===== src/rtl/uart_cmd_slave_pkg.sv =====
// Shared definitions for the UART command slave.
// Holds the UART timing constants, the frame bit indices, the error-code
// encodings, the FSM state enums and the odd-parity helper.
package uart_cmd_slave_pkg;

  localparam int CLK_PER_BIT    = 434;
  localparam int SAMPLE_POINT   = 216;
  localparam int CMD_ADDR_WIDTH = 7;
  localparam int CMD_DATA_WIDTH = 8;
  localparam int RESP_DELAY     = 100;
  localparam int BYTE_TIMEOUT   = 8192;

  localparam int FRAME_BITS = 11;
  localparam int BIT_CNT_W  = $clog2(CLK_PER_BIT);
  localparam int TMO_W      = $clog2(BYTE_TIMEOUT);
  localparam int DLY_W      = $clog2(RESP_DELAY);

  localparam logic [3:0] BIT_START  = 4'd0;
  localparam logic [3:0] BIT_PARITY = 4'd9;
  localparam logic [3:0] BIT_STOP   = 4'd10;

  typedef enum logic [1:0] {
    ERR_NONE    = 2'b00,
    ERR_PARITY  = 2'b01,
    ERR_FRAME   = 2'b10,
    ERR_TIMEOUT = 2'b11
  } err_code_e;

  typedef enum logic {
    RX_IDLE,
    RX_ACTIVE
  } rx_state_e;

  typedef enum logic [2:0] {
    ST_IDLE,
    ST_WAIT_DATA,
    ST_RD_REQ,
    ST_RD_CAP,
    ST_RESP_DLY,
    ST_TX
  } cmd_state_e;

  // Odd parity: the parity bit makes the total count of ones odd.
  function automatic logic odd_parity(input logic [CMD_DATA_WIDTH-1:0] d);
    return ~^d;
  endfunction

endpackage


===== src/rtl/uart_cmd_slave_rx.sv =====
// UART byte receiver.
// Synchronises rx, detects the start edge, samples each bit mid-bit and
// checks odd parity and the stop bit.
// Ports:
//   clk, rst    system clock, synchronous active-high reset
//   rx          asynchronous serial input
//   byte_valid  one-cycle pulse, byte_data holds a good byte
//   byte_data   received byte
//   parity_err  one-cycle pulse, parity bit wrong
//   frame_err   one-cycle pulse, parity good but stop bit low
module uart_rx_byte
  import uart_cmd_slave_pkg::*;
(
  input  logic                      clk,
  input  logic                      rst,
  input  logic                      rx,
  output logic                      byte_valid,
  output logic [CMD_DATA_WIDTH-1:0] byte_data,
  output logic                      parity_err,
  output logic                      frame_err
);

  logic [2:0]                sync_q, sync_d;
  rx_state_e                 state_q, state_d;
  logic [BIT_CNT_W-1:0]      cnt_q, cnt_d;
  logic [3:0]                idx_q, idx_d;
  logic [CMD_DATA_WIDTH-1:0] data_q, data_d;
  logic                      par_ok_q, par_ok_d;
  logic                      valid_q, valid_d;
  logic                      perr_q, perr_d;
  logic                      ferr_q, ferr_d;
  logic                      rx_s;
  logic                      fall;

  // sync_q[0] is the newest stage; stage 2 is the synchronised line.
  assign rx_s = sync_q[2];
  assign fall = sync_q[2] & ~sync_q[1];

  always_comb begin
    sync_d   = {sync_q[1:0], rx};
    state_d  = state_q;
    cnt_d    = cnt_q;
    idx_d    = idx_q;
    data_d   = data_q;
    par_ok_d = par_ok_q;
    valid_d  = 1'b0;
    perr_d   = 1'b0;
    ferr_d   = 1'b0;
    case (state_q)
      RX_IDLE: begin
        if (fall) begin
          state_d = RX_ACTIVE;
          cnt_d   = '0;
          idx_d   = BIT_START;
        end
      end
      RX_ACTIVE: begin
        if (cnt_q == BIT_CNT_W'(CLK_PER_BIT - 1)) begin
          cnt_d = '0;
          idx_d = idx_q + 4'd1;
        end else begin
          cnt_d = cnt_q + 1'b1;
        end
        if (cnt_q == BIT_CNT_W'(SAMPLE_POINT)) begin
          if (idx_q == BIT_START) begin
            // Line back high mid start bit: a glitch, not a frame.
            if (rx_s) state_d = RX_IDLE;
          end else if (idx_q == BIT_PARITY) begin
            par_ok_d = (rx_s == odd_parity(data_q));
          end else if (idx_q == BIT_STOP) begin
            // Rearm mid stop bit so the next start edge is not missed.
            state_d = RX_IDLE;
            if (!par_ok_q)  perr_d  = 1'b1;
            else if (!rx_s) ferr_d  = 1'b1;
            else            valid_d = 1'b1;
          end else begin
            data_d = {rx_s, data_q[CMD_DATA_WIDTH-1:1]};
          end
        end
      end
      default: state_d = RX_IDLE;
    endcase
  end

  always_ff @(posedge clk) begin
    if (rst) begin
      sync_q   <= '1;
      state_q  <= RX_IDLE;
      cnt_q    <= '0;
      idx_q    <= '0;
      data_q   <= '0;
      par_ok_q <= 1'b0;
      valid_q  <= 1'b0;
      perr_q   <= 1'b0;
      ferr_q   <= 1'b0;
    end else begin
      sync_q   <= sync_d;
      state_q  <= state_d;
      cnt_q    <= cnt_d;
      idx_q    <= idx_d;
      data_q   <= data_d;
      par_ok_q <= par_ok_d;
      valid_q  <= valid_d;
      perr_q   <= perr_d;
      ferr_q   <= ferr_d;
    end
  end

  assign byte_valid = valid_q;
  assign byte_data  = data_q;
  assign parity_err = perr_q;
  assign frame_err  = ferr_q;

endmodule


===== src/rtl/uart_cmd_slave.sv =====
// UART command slave: decodes {rw, addr[6:0]} headers (plus a data byte for
// writes) into register-bus strobes and answers reads with one UART byte.
// Ports:
//   clk, rst     system clock, synchronous active-high reset
//   rx, tx       serial in from master, serial out to master (idle high)
//   reg_wr_en    one-cycle write strobe, reg_wdata valid with it
//   reg_rd_en    one-cycle read strobe, reg_rdata sampled one cycle later
//   reg_addr     register address, held until the next header
//   busy         command FSM not idle
//   err_pulse    one-cycle error pulse; err_code holds the last error
//
// state        | meaning
// ST_IDLE      | waiting for a header byte
// ST_WAIT_DATA | write header seen, waiting for data byte (timeout running)
// ST_RD_REQ    | read strobe on the bus
// ST_RD_CAP    | capture reg_rdata into the response frame
// ST_RESP_DLY  | line idle before the response start bit
// ST_TX        | shifting out the 11-bit response frame
module uart_cmd_slave
  import uart_cmd_slave_pkg::*;
(
  input  logic                      clk,
  input  logic                      rst,
  input  logic                      rx,
  output logic                      tx,
  output logic                      reg_wr_en,
  output logic                      reg_rd_en,
  output logic [CMD_ADDR_WIDTH-1:0] reg_addr,
  output logic [CMD_DATA_WIDTH-1:0] reg_wdata,
  input  logic [CMD_DATA_WIDTH-1:0] reg_rdata,
  output logic                      busy,
  output logic                      err_pulse,
  output logic [1:0]                err_code
);

  // The start bit is launched on the same edge that enters ST_TX, so the
  // delay counter covers RESP_DELAY-2 cycles; together with the capture
  // and launch cycles that leaves RESP_DELAY idle clocks after capture.
  localparam logic [DLY_W-1:0] DLY_LOAD = DLY_W'(RESP_DELAY - 2);

  logic                      rx_valid;
  logic [CMD_DATA_WIDTH-1:0] rx_byte;
  logic                      rx_perr;
  logic                      rx_ferr;

  cmd_state_e                state_q, state_d;
  logic                      tx_q, tx_d;
  logic                      wr_en_q, wr_en_d;
  logic                      rd_en_q, rd_en_d;
  logic [CMD_ADDR_WIDTH-1:0] addr_q, addr_d;
  logic [CMD_DATA_WIDTH-1:0] wdata_q, wdata_d;
  logic                      err_pulse_q, err_pulse_d;
  err_code_e                 err_code_q, err_code_d;
  logic [TMO_W-1:0]          tmo_q, tmo_d;
  logic [DLY_W-1:0]          dly_q, dly_d;
  logic [FRAME_BITS-1:0]     frame_q, frame_d;
  logic [BIT_CNT_W-1:0]      bit_cnt_q, bit_cnt_d;
  logic [3:0]                bit_idx_q, bit_idx_d;
  logic [3:0]                idx_nxt;

  uart_rx_byte u_rx (
    .clk        (clk),
    .rst        (rst),
    .rx         (rx),
    .byte_valid (rx_valid),
    .byte_data  (rx_byte),
    .parity_err (rx_perr),
    .frame_err  (rx_ferr)
  );

  assign idx_nxt = bit_idx_q + 4'd1;

  always_comb begin
    state_d     = state_q;
    tx_d        = tx_q;
    wr_en_d     = 1'b0;
    rd_en_d     = 1'b0;
    addr_d      = addr_q;
    wdata_d     = wdata_q;
    err_pulse_d = 1'b0;
    err_code_d  = err_code_q;
    tmo_d       = tmo_q;
    dly_d       = dly_q;
    frame_d     = frame_q;
    bit_cnt_d   = bit_cnt_q;
    bit_idx_d   = bit_idx_q;

    if (rx_perr) begin
      err_pulse_d = 1'b1;
      err_code_d  = ERR_PARITY;
    end else if (rx_ferr) begin
      err_pulse_d = 1'b1;
      err_code_d  = ERR_FRAME;
    end

    case (state_q)
      ST_IDLE: begin
        if (rx_valid) begin
          addr_d = rx_byte[CMD_ADDR_WIDTH-1:0];
          if (rx_byte[CMD_DATA_WIDTH-1]) begin
            state_d = ST_WAIT_DATA;
            tmo_d   = TMO_W'(BYTE_TIMEOUT - 1);
          end else begin
            state_d = ST_RD_REQ;
            rd_en_d = 1'b1;
          end
        end
      end
      ST_WAIT_DATA: begin
        if (rx_valid) begin
          wdata_d = rx_byte;
          wr_en_d = 1'b1;
          state_d = ST_IDLE;
        end else if (rx_perr || rx_ferr) begin
          state_d = ST_IDLE;
        end else if (tmo_q == '0) begin
          err_pulse_d = 1'b1;
          err_code_d  = ERR_TIMEOUT;
          state_d     = ST_IDLE;
        end else begin
          tmo_d = tmo_q - 1'b1;
        end
      end
      ST_RD_REQ: state_d = ST_RD_CAP;
      ST_RD_CAP: begin
        frame_d = {1'b1, odd_parity(reg_rdata), reg_rdata, 1'b0};
        dly_d   = DLY_LOAD;
        state_d = ST_RESP_DLY;
      end
      ST_RESP_DLY: begin
        if (dly_q == '0) begin
          state_d   = ST_TX;
          tx_d      = frame_q[0];
          bit_cnt_d = BIT_CNT_W'(CLK_PER_BIT - 1);
          bit_idx_d = BIT_START;
        end else begin
          dly_d = dly_q - 1'b1;
        end
      end
      ST_TX: begin
        if (bit_cnt_q == '0) begin
          if (bit_idx_q == BIT_STOP) begin
            state_d = ST_IDLE;
            tx_d    = 1'b1;
          end else begin
            bit_idx_d = idx_nxt;
            tx_d      = frame_q[idx_nxt];
            bit_cnt_d = BIT_CNT_W'(CLK_PER_BIT - 1);
          end
        end else begin
          bit_cnt_d = bit_cnt_q - 1'b1;
        end
      end
      default: state_d = ST_IDLE;
    endcase
  end

  always_ff @(posedge clk) begin
    if (rst) begin
      state_q     <= ST_IDLE;
      tx_q        <= 1'b1;
      wr_en_q     <= 1'b0;
      rd_en_q     <= 1'b0;
      addr_q      <= '0;
      wdata_q     <= '0;
      err_pulse_q <= 1'b0;
      err_code_q  <= ERR_NONE;
      tmo_q       <= '0;
      dly_q       <= '0;
      frame_q     <= '1;
      bit_cnt_q   <= '0;
      bit_idx_q   <= '0;
    end else begin
      state_q     <= state_d;
      tx_q        <= tx_d;
      wr_en_q     <= wr_en_d;
      rd_en_q     <= rd_en_d;
      addr_q      <= addr_d;
      wdata_q     <= wdata_d;
      err_pulse_q <= err_pulse_d;
      err_code_q  <= err_code_d;
      tmo_q       <= tmo_d;
      dly_q       <= dly_d;
      frame_q     <= frame_d;
      bit_cnt_q   <= bit_cnt_d;
      bit_idx_q   <= bit_idx_d;
    end
  end

  assign tx        = tx_q;
  assign reg_wr_en = wr_en_q;
  assign reg_rd_en = rd_en_q;
  assign reg_addr  = addr_q;
  assign reg_wdata = wdata_q;
  assign busy      = (state_q != ST_IDLE);
  assign err_pulse = err_pulse_q;
  assign err_code  = err_code_q;

endmodule


===== config.mk =====
export PLATFORM = asap7
export DESIGN_NAME = uart_cmd_slave
export DESIGN_NICKNAME = d
export VERILOG_FILES = /design/src/rtl/uart_cmd_slave_pkg.sv /design/src/rtl/uart_cmd_slave_rx.sv /design/src/rtl/uart_cmd_slave.sv
export SDC_FILE = /design/constraint.sdc
export NUM_CORES = 1
export LEC_CHECK = 0
export BUFFER_PORTS_ARGS = -buffer_cell BUFx2_ASAP7_75t_R
export CORE_AREA = 1 1 14.1 16.9
export CORNER = TC
export DETAILED_ROUTE_END_ITERATION = 7
export DIE_AREA = 0 0 15.1 17.9
export SYNTH_ARGS = -nofsm -noshare
export SYNTH_HDL_FRONTEND = slang
export SYNTH_SLANG_ARGS = --single-unit

===== constraint.sdc =====
# times in ps, capacitances in fF
create_clock -name clk -period 440 [get_ports clk]
set_clock_uncertainty 20 [all_clocks]
set_input_delay 44 -clock clk [delete_from_list [all_inputs] [get_ports clk]]
set_output_delay 44 -clock clk [all_outputs]
set_load 0.5 [all_outputs]

==> results of run 1 <==
## flip-flops by register name (all words and copies together), names as in the netlist, 3 cells and up
signal and cells:
tmo_q 13, frame_q 10, bit_cnt_q 9, u_rx.cnt_q 9, reg_wdata 8, u_rx.byte_data 8
dly_q 7, reg_addr 7, bit_idx_q 4, u_rx.idx_q 4, state_q 3, u_rx.sync_q 3
## worst min-delay path, cell delays in order
cell and delay (ps):
BUFx2 15, BUFx2 17, BUFx2 17, OR2x2 22
## cells in the final DEF (no fill, tap or decap), types with 2 or more instances in the layout
master	synthesis	final
NAND2x1	44	44
AO21x1	55	55
OR3x1	20	20
AND5x2	2	2
INVx2	2	2
DFFHQNx1	96	96
BUFx4	0	9
OAI21x1	8	8
XNOR2x2	23	23
AND4x2	2	2
AND5x1	3	3
XOR2x2	2	2
NOR2x1	19	19
AND4x1	9	9
OAI22x1	3	3
BUFx2	20	43
INVx1	76	76
OA21x2	12	12
OR2x2	19	19
OA211x2	34	34
AOI211x1	13	13
BUFx3	6	5
INVx5	1	2
OR5x1	4	4
AND3x1	36	36
INVx6	0	2
AOI221x1	5	5
AOI21x1	12	12
AND2x2	13	13
OR4x1	10	10
## metrics by stage
stage	hold WS [ps]	power, mW	area, µm²
floorplan	25.68	0.2843	72.61
global placement	26.66	0.2868	76.08
detailed placement	26.36	0.2869	76.08
CTS	7.388	0.4493	79.11
global route	5.711	0.4574	79.11
finish	10.43	0.4454	79.11
## power groups by stage
stage                     clock, mW  sequential, mW  combinational, mW
after global routing          0.180           0.258             0.0202
after detailed placement          0           0.269             0.0177
final                         0.169           0.258             0.0191
after floorplan                   0           0.269             0.0156
after global placement            0           0.269             0.0176
after CTS                     0.172           0.258             0.0194
## area by class of cell
cell class                      instances  area [µm²]
Fill cell                             952       125.5
Multi-Input combinational cell        359       38.39
Sequential cell                        96       27.99
Timing Repair Buffer                   48       3.572
Inverter                               79       3.543
Tap cell                              116       3.383
Clock buffer                           11       1.473
Clock inverter                          5      0.7582
## worst paths after layout
kind / start / endpoint / slack [ps] / depth (start not counted)
worst max-delay path: state_q[1] / bit_cnt_q[3] / 94 / 6
worst min-delay path: rx / u_rx.sync_q[0] / 10 / 4
worst max register to register: state_q[1] / bit_cnt_q[3] / 94 / 6
worst min register to register: u_rx.sync_q[0] / u_rx.sync_q[1] / 25 / 1
## per-layer routing
metal / track usage (%) / vias to the layer above / part of all wire (%)
M3: 11.53 / 139 / 50
M5: 2.209 / 0 / 2.7
M2: 12.51 / 2528 / 42
M7: 0 / - / 0
M1: - / 1986 / -
M4: 1.202 / 26 / 4.4
M6: 0 / 0 / 0
## cell families (layout without fill, tap and decap cells)
group | count (synthesis) | in the layout | share of synthesized area [%]
compound gates | 147 | 147 | 22.99
xor+xnor | 26 | 26 | 5.763
buf+inv | 110 | 143 | 8.574
flops | 96 | 96 | 38.55
simple gates | 186 | 186 | 24.12
==> impl_metrics.env, run 1 <==
export IMPL_internal_power_mw=0.3373
export IMPL_clk_pin_slew_ps=28
export IMPL_synth_area_leaders="DFFHQNx1 39%, AO21x1 6.6%, OA211x2 5.5%"
export IMPL_fmax_ghz=2.890
export IMPL_p_sw_share_pct=24.24
export IMPL_syn_nets=576
export IMPL_cts_root_buffer_cell="BUFx4"
export IMPL_status="complete, no violations"
export IMPL_ys_seq_elements=96
export IMPL_core_area_um2=204.6
export IMPL_cts_resized_gates=0
export IMPL_pwr_share_comb_pct=4.3
export IMPL_clkSinkCount=96
export IMPL_drv_slew=0
export IMPL_die_x_um=15.10
export IMPL_rows=58
export IMPL_cp_arrival_ps=382
export IMPL_dp_slack_ps=95.13
export IMPL_layout_setup_ws_ps=94.00
export IMPL_setup_tns_ps=0
export IMPL_clock_latency_ps=69
export IMPL_yosysTopAreaCell="DFFHQNx1"
export IMPL_power_per_cell_area_mw_per_mm2=5630
export IMPL_holdBufCountCts=11
export IMPL_yosysUniqueCellTypes=41
export IMPL_post_synth_top_count_cell="DFFHQNx1"
export IMPL_drive_gt1_share_pct=29.93
export IMPL_switching_power_mw=0.1080
export IMPL_grt_first_pass_wirelength_mm=2.037
export IMPL_synthTopCellsByCount="96 x DFFHQNx1, 76 x INVx1, 55 x AO21x1"
export IMPL_cp_slowest_cell="DFFHQNx1"
export IMPL_cts_htree_levels=3
export IMPL_boundaryPins=33
export IMPL_finalSetupViolations=0
export IMPL_via_per_inst=6.553
export IMPL_fin_cells=714
export IMPL_cts_tree="done"
export IMPL_p_leak_nw=77.63
export IMPL_cts_made_buffers=9
export IMPL_cp_top_family="simple AND/OR/NAND/NOR gates"
export IMPL_irDropWorstVdd_v=0.001609
export IMPL_synth_cells=565
export IMPL_cp_end_kind="flip-flop"
export IMPL_start_util_pct=35.48
export IMPL_m4WireLength_um=54
export IMPL_die_h_um=17.90
export IMPL_grt_max_degree=30
export IMPL_slew_headroom_pct=57.37
export IMPL_path_cells="INVx2 > OR3x1 > AO21x2 > NAND2x2 > AND5x1 > OA21x2"
export IMPL_fin_nets=604
export IMPL_drtAntennaViolNets=0
export IMPL_tightest_slew_ps=136.4
export IMPL_drc=0
export IMPL_drtIter0Drc=125
export IMPL_yosysSeqAreaShare_pct=38.55
export IMPL_utilization_pct=38.66
export IMPL_seqPwrFrac_pct=57.9
export IMPL_crit_type="flip-flop to flip-flop"
export IMPL_cp_required_ps=476
export IMPL_path_buf_inv=1
export IMPL_max_cap_violations=0
export IMPL_grt_use_total_pct=5.637
export IMPL_syn_cell_area_um2=72.61
export IMPL_netlist_area_leader_share_pct=38.55
export IMPL_ys_warn_count=1
export IMPL_fin_crit_ps=346.0
export IMPL_diodes=0
export IMPL_hold_class="input pin to flip-flop"
export IMPL_place_inst=687
export IMPL_via_count=4679
export IMPL_cts_setup_buffers=0
export IMPL_slowest_delay_ps=86
export IMPL_post_route_period_util_pct=78.64
export IMPL_avgSynthCellArea_um2=0.1285
export IMPL_wl_per_cell_um=1.700
export IMPL_async_flop_share_pct=0
export IMPL_clockBufferDepth=2
export IMPL_critPathLaunchType="flip-flop"
export IMPL_routed_wl_mm=1.214
export IMPL_portBuffers=32
export IMPL_pwr_share_clk_pct=37.9
export IMPL_syn2layout_area_growth_pct=8.956
export IMPL_synth_flop_cell="DFFHQNx1"
export IMPL_grt_setup_unrepaired="no"
export IMPL_die_area_um2=270.3
export IMPL_first_pass_iters=4
export IMPL_gp_congestion=0.5454
export IMPL_finalHoldViolCount=0
export IMPL_critPathMaxFanout=9
export IMPL_grt_pass1_vias=4491
export IMPL_hpwl_um=873.7
export IMPL_wl_m2_um=515
export IMPL_gr_total_overflow=0
export IMPL_wl_m3_um=610
(Power assumes the default switching activity.)
==> run 2: changes to the inputs <==
Clock period 440 ps to 280 ps, I/O delays scaled along.
==> run 2 against run 1 <==
  * The run now ends with setup timing unresolved
  * Combinational power up 100%
  * Wire length increased by 12%
  * Non-clock buffer count up 121
  * Clock power up 60%
==> impl_metrics.env, run 2 (synthesis results as in run 1) <==
export IMPL_cts_made_buffers=9
export IMPL_cts_htree_levels=3
export IMPL_fin_crit_ps=292.5
export IMPL_first_pass_iters=3
export IMPL_final_cell_area_um2=91.91
export IMPL_diodes=0
export IMPL_post_route_period_util_pct=104.5
export IMPL_core_area_um2=204.6
export IMPL_clk_pin_slew_ps=32
export IMPL_die_area_um2=270.3
export IMPL_power_per_cell_area_mw_per_mm2=7746
export IMPL_gp_congestion=0.5521
export IMPL_grt_max_degree=21
export IMPL_syn2layout_area_growth_pct=26.59
export IMPL_fin_cells=836
export IMPL_cp_end_kind="flip-flop"
export IMPL_grt_setup_unrepaired="yes"
export IMPL_clockBufferDepth=2
export IMPL_drv_slew=0
export IMPL_internal_power_mw=0.5328
export IMPL_critPathMaxFanout=6
export IMPL_pwr_share_clk_pct=37.9
export IMPL_mostFrequentLayoutCells="104 x BUFx3, 96 x DFFHQNx1, 74 x INVx1"
export IMPL_cp_required_ps=316
export IMPL_boundaryPins=33
export IMPL_finalHoldViolCount=0
export IMPL_drive_gt1_share_pct=43.33
export IMPL_cts_tree="done"
export IMPL_routed_wl_mm=1.356
export IMPL_via_count=5349
export IMPL_tightest_slew_ps=58.97
export IMPL_place_inst=777
export IMPL_pwr_share_comb_pct=5.4
export IMPL_start_util_pct=35.48
export IMPL_largest_register="tmo_q"
export IMPL_cp_arrival_ps=329
export IMPL_crit_type="flip-flop to flip-flop"
export IMPL_finalSetupViolations=23
export IMPL_grt_first_pass_wirelength_mm=2.255
export IMPL_slew_headroom_pct=81.57
export IMPL_clock_latency_ps=68
export IMPL_drtIter0Drc=81
export IMPL_hpwl_um=982.9
export IMPL_utilization_pct=44.91
export IMPL_drtAntennaViolNets=0
export IMPL_layout_setup_ws_ps=-12.53
export IMPL_grt_pass1_vias=5105
export IMPL_via_per_inst=6.398
export IMPL_grt_use_total_pct=6.153
export IMPL_rows=58
export IMPL_status="finished with violations"
export IMPL_clkSinkCount=96
export IMPL_fmax_ghz=3.418
export IMPL_top_regs="tmo_q (13), frame_q (10)"
export IMPL_cts_root_buffer_cell="BUFx4"
export IMPL_switching_power_mw=0.1791
export IMPL_largest_reg_flops=13
export IMPL_gr_total_overflow=0
export IMPL_hold_class="input pin to flip-flop"
export IMPL_fin_nets=726
export IMPL_portBuffers=32
export IMPL_critPathLaunchType="flip-flop"
export IMPL_fillerInstances=1024
export IMPL_dp_slack_ps=-13.84
export IMPL_placed_area_um2=84.90
export IMPL_seqPwrFrac_pct=56.8
export IMPL_violations="setup timing"
export IMPL_drc=0
export IMPL_die_h_um=17.90
export IMPL_die_x_um=15.10
export IMPL_p_sw_share_pct=25.15
export IMPL_p_leak_nw=104.5
export IMPL_max_cap_violations=0
export IMPL_wl_per_cell_um=1.622
export IMPL_final_common_cell="BUFx3"
export IMPL_irDropWorstVdd_v=0.003204
## run 2: cell count changes in the layout (fill, tap and decap cells not counted), sizes merged
cell	delta
BUF	+120
CKINVDC	+1
NOR3	+1
## run 2: final cells by class
| type | instances | area, µm² | share of cell area, % |
|---|---|---|---|
| multi-input cells | 360 | 39.79 | 43.29 |
| flip-flops and latches | 96 | 27.99 | 30.46 |
| repair buffers | 169 | 14.71 | 16.01 |
| inverters | 79 | 3.572 | 3.886 |
| well taps | 116 | 3.383 | 3.680 |
| clock buffers | 10 | 1.356 | 1.475 |
| clock inverters | 6 | 1.108 | 1.206 |
## run 2: metrics by stage
stage / power, mW / hold WS, ps / setup TNS [ps]
after floorplan: 0.4467 / 18.12 / -493.5
after global placement: 0.4552 / 27.18 / -97.29
after detailed placement: 0.4554 / 26.85 / -182.1
after CTS: 0.7166 / 1.347 / -144.7
after global routing: 0.7288 / 3.301 / -350.4
final: 0.7120 / 4.983 / -162.8
## run 2: power groups by stage
| stage | clock [mW] | sequential, mW | combinational [mW] |
|---|---|---|---|
| 5_1_grt | 0.285 | 0.404 | 0.0401 |
| 2_1_floorplan | 0 | 0.422 | 0.0244 |
| 4_1_cts | 0.274 | 0.404 | 0.0382 |
| 3_3_place_gp | 0 | 0.422 | 0.0329 |
| 6_report | 0.270 | 0.404 | 0.0382 |
| 3_5_place_dp | 0 | 0.422 | 0.0331 |
## run 2: layer usage
metal / part of all wire, % / up-vias / global-route usage (%) / wire length, µm
M1: - / 2229 / - / -
M6: 0 / 0 / 0 / 0
M5: 2.2 / 0 / 1.788 / 30
M3: 52 / 167 / 13.16 / 704
M4: 4.4 / 27 / 1.099 / 59
M7: 0 / - / 0 / 0
M2: 41 / 2926 / 13.70 / 561
## run 2: final timing paths
path	start	end	slack, ps	depth (start not counted)
worst max register to register	dly_q[2]	bit_cnt_q[3]	-13	6
worst max-delay path	dly_q[2]	bit_cnt_q[3]	-13	6
worst min register to register	u_rx.sync_q[0]	u_rx.sync_q[1]	26	1
worst min-delay path	rst	u_rx.idx_q[1]	5	5
## run 2: worst max-delay path, cell delays in order (launching register included)
cell	delay, ps
DFFHQNx1	67
AND5x2	45
INVx2	9
OR4x1	47
NAND2x2	30
AND5x2	39
OA21x2	23
## run 2: timing repair
item,in CTS,in global routing
gates cloned,2,0
endpoints found under the setup margin,38,48
pin swaps,25,15
hold endpoints to repair,39,0
hold buffers,20,0
gates resized for setup,10,8
setup buffers,10,11
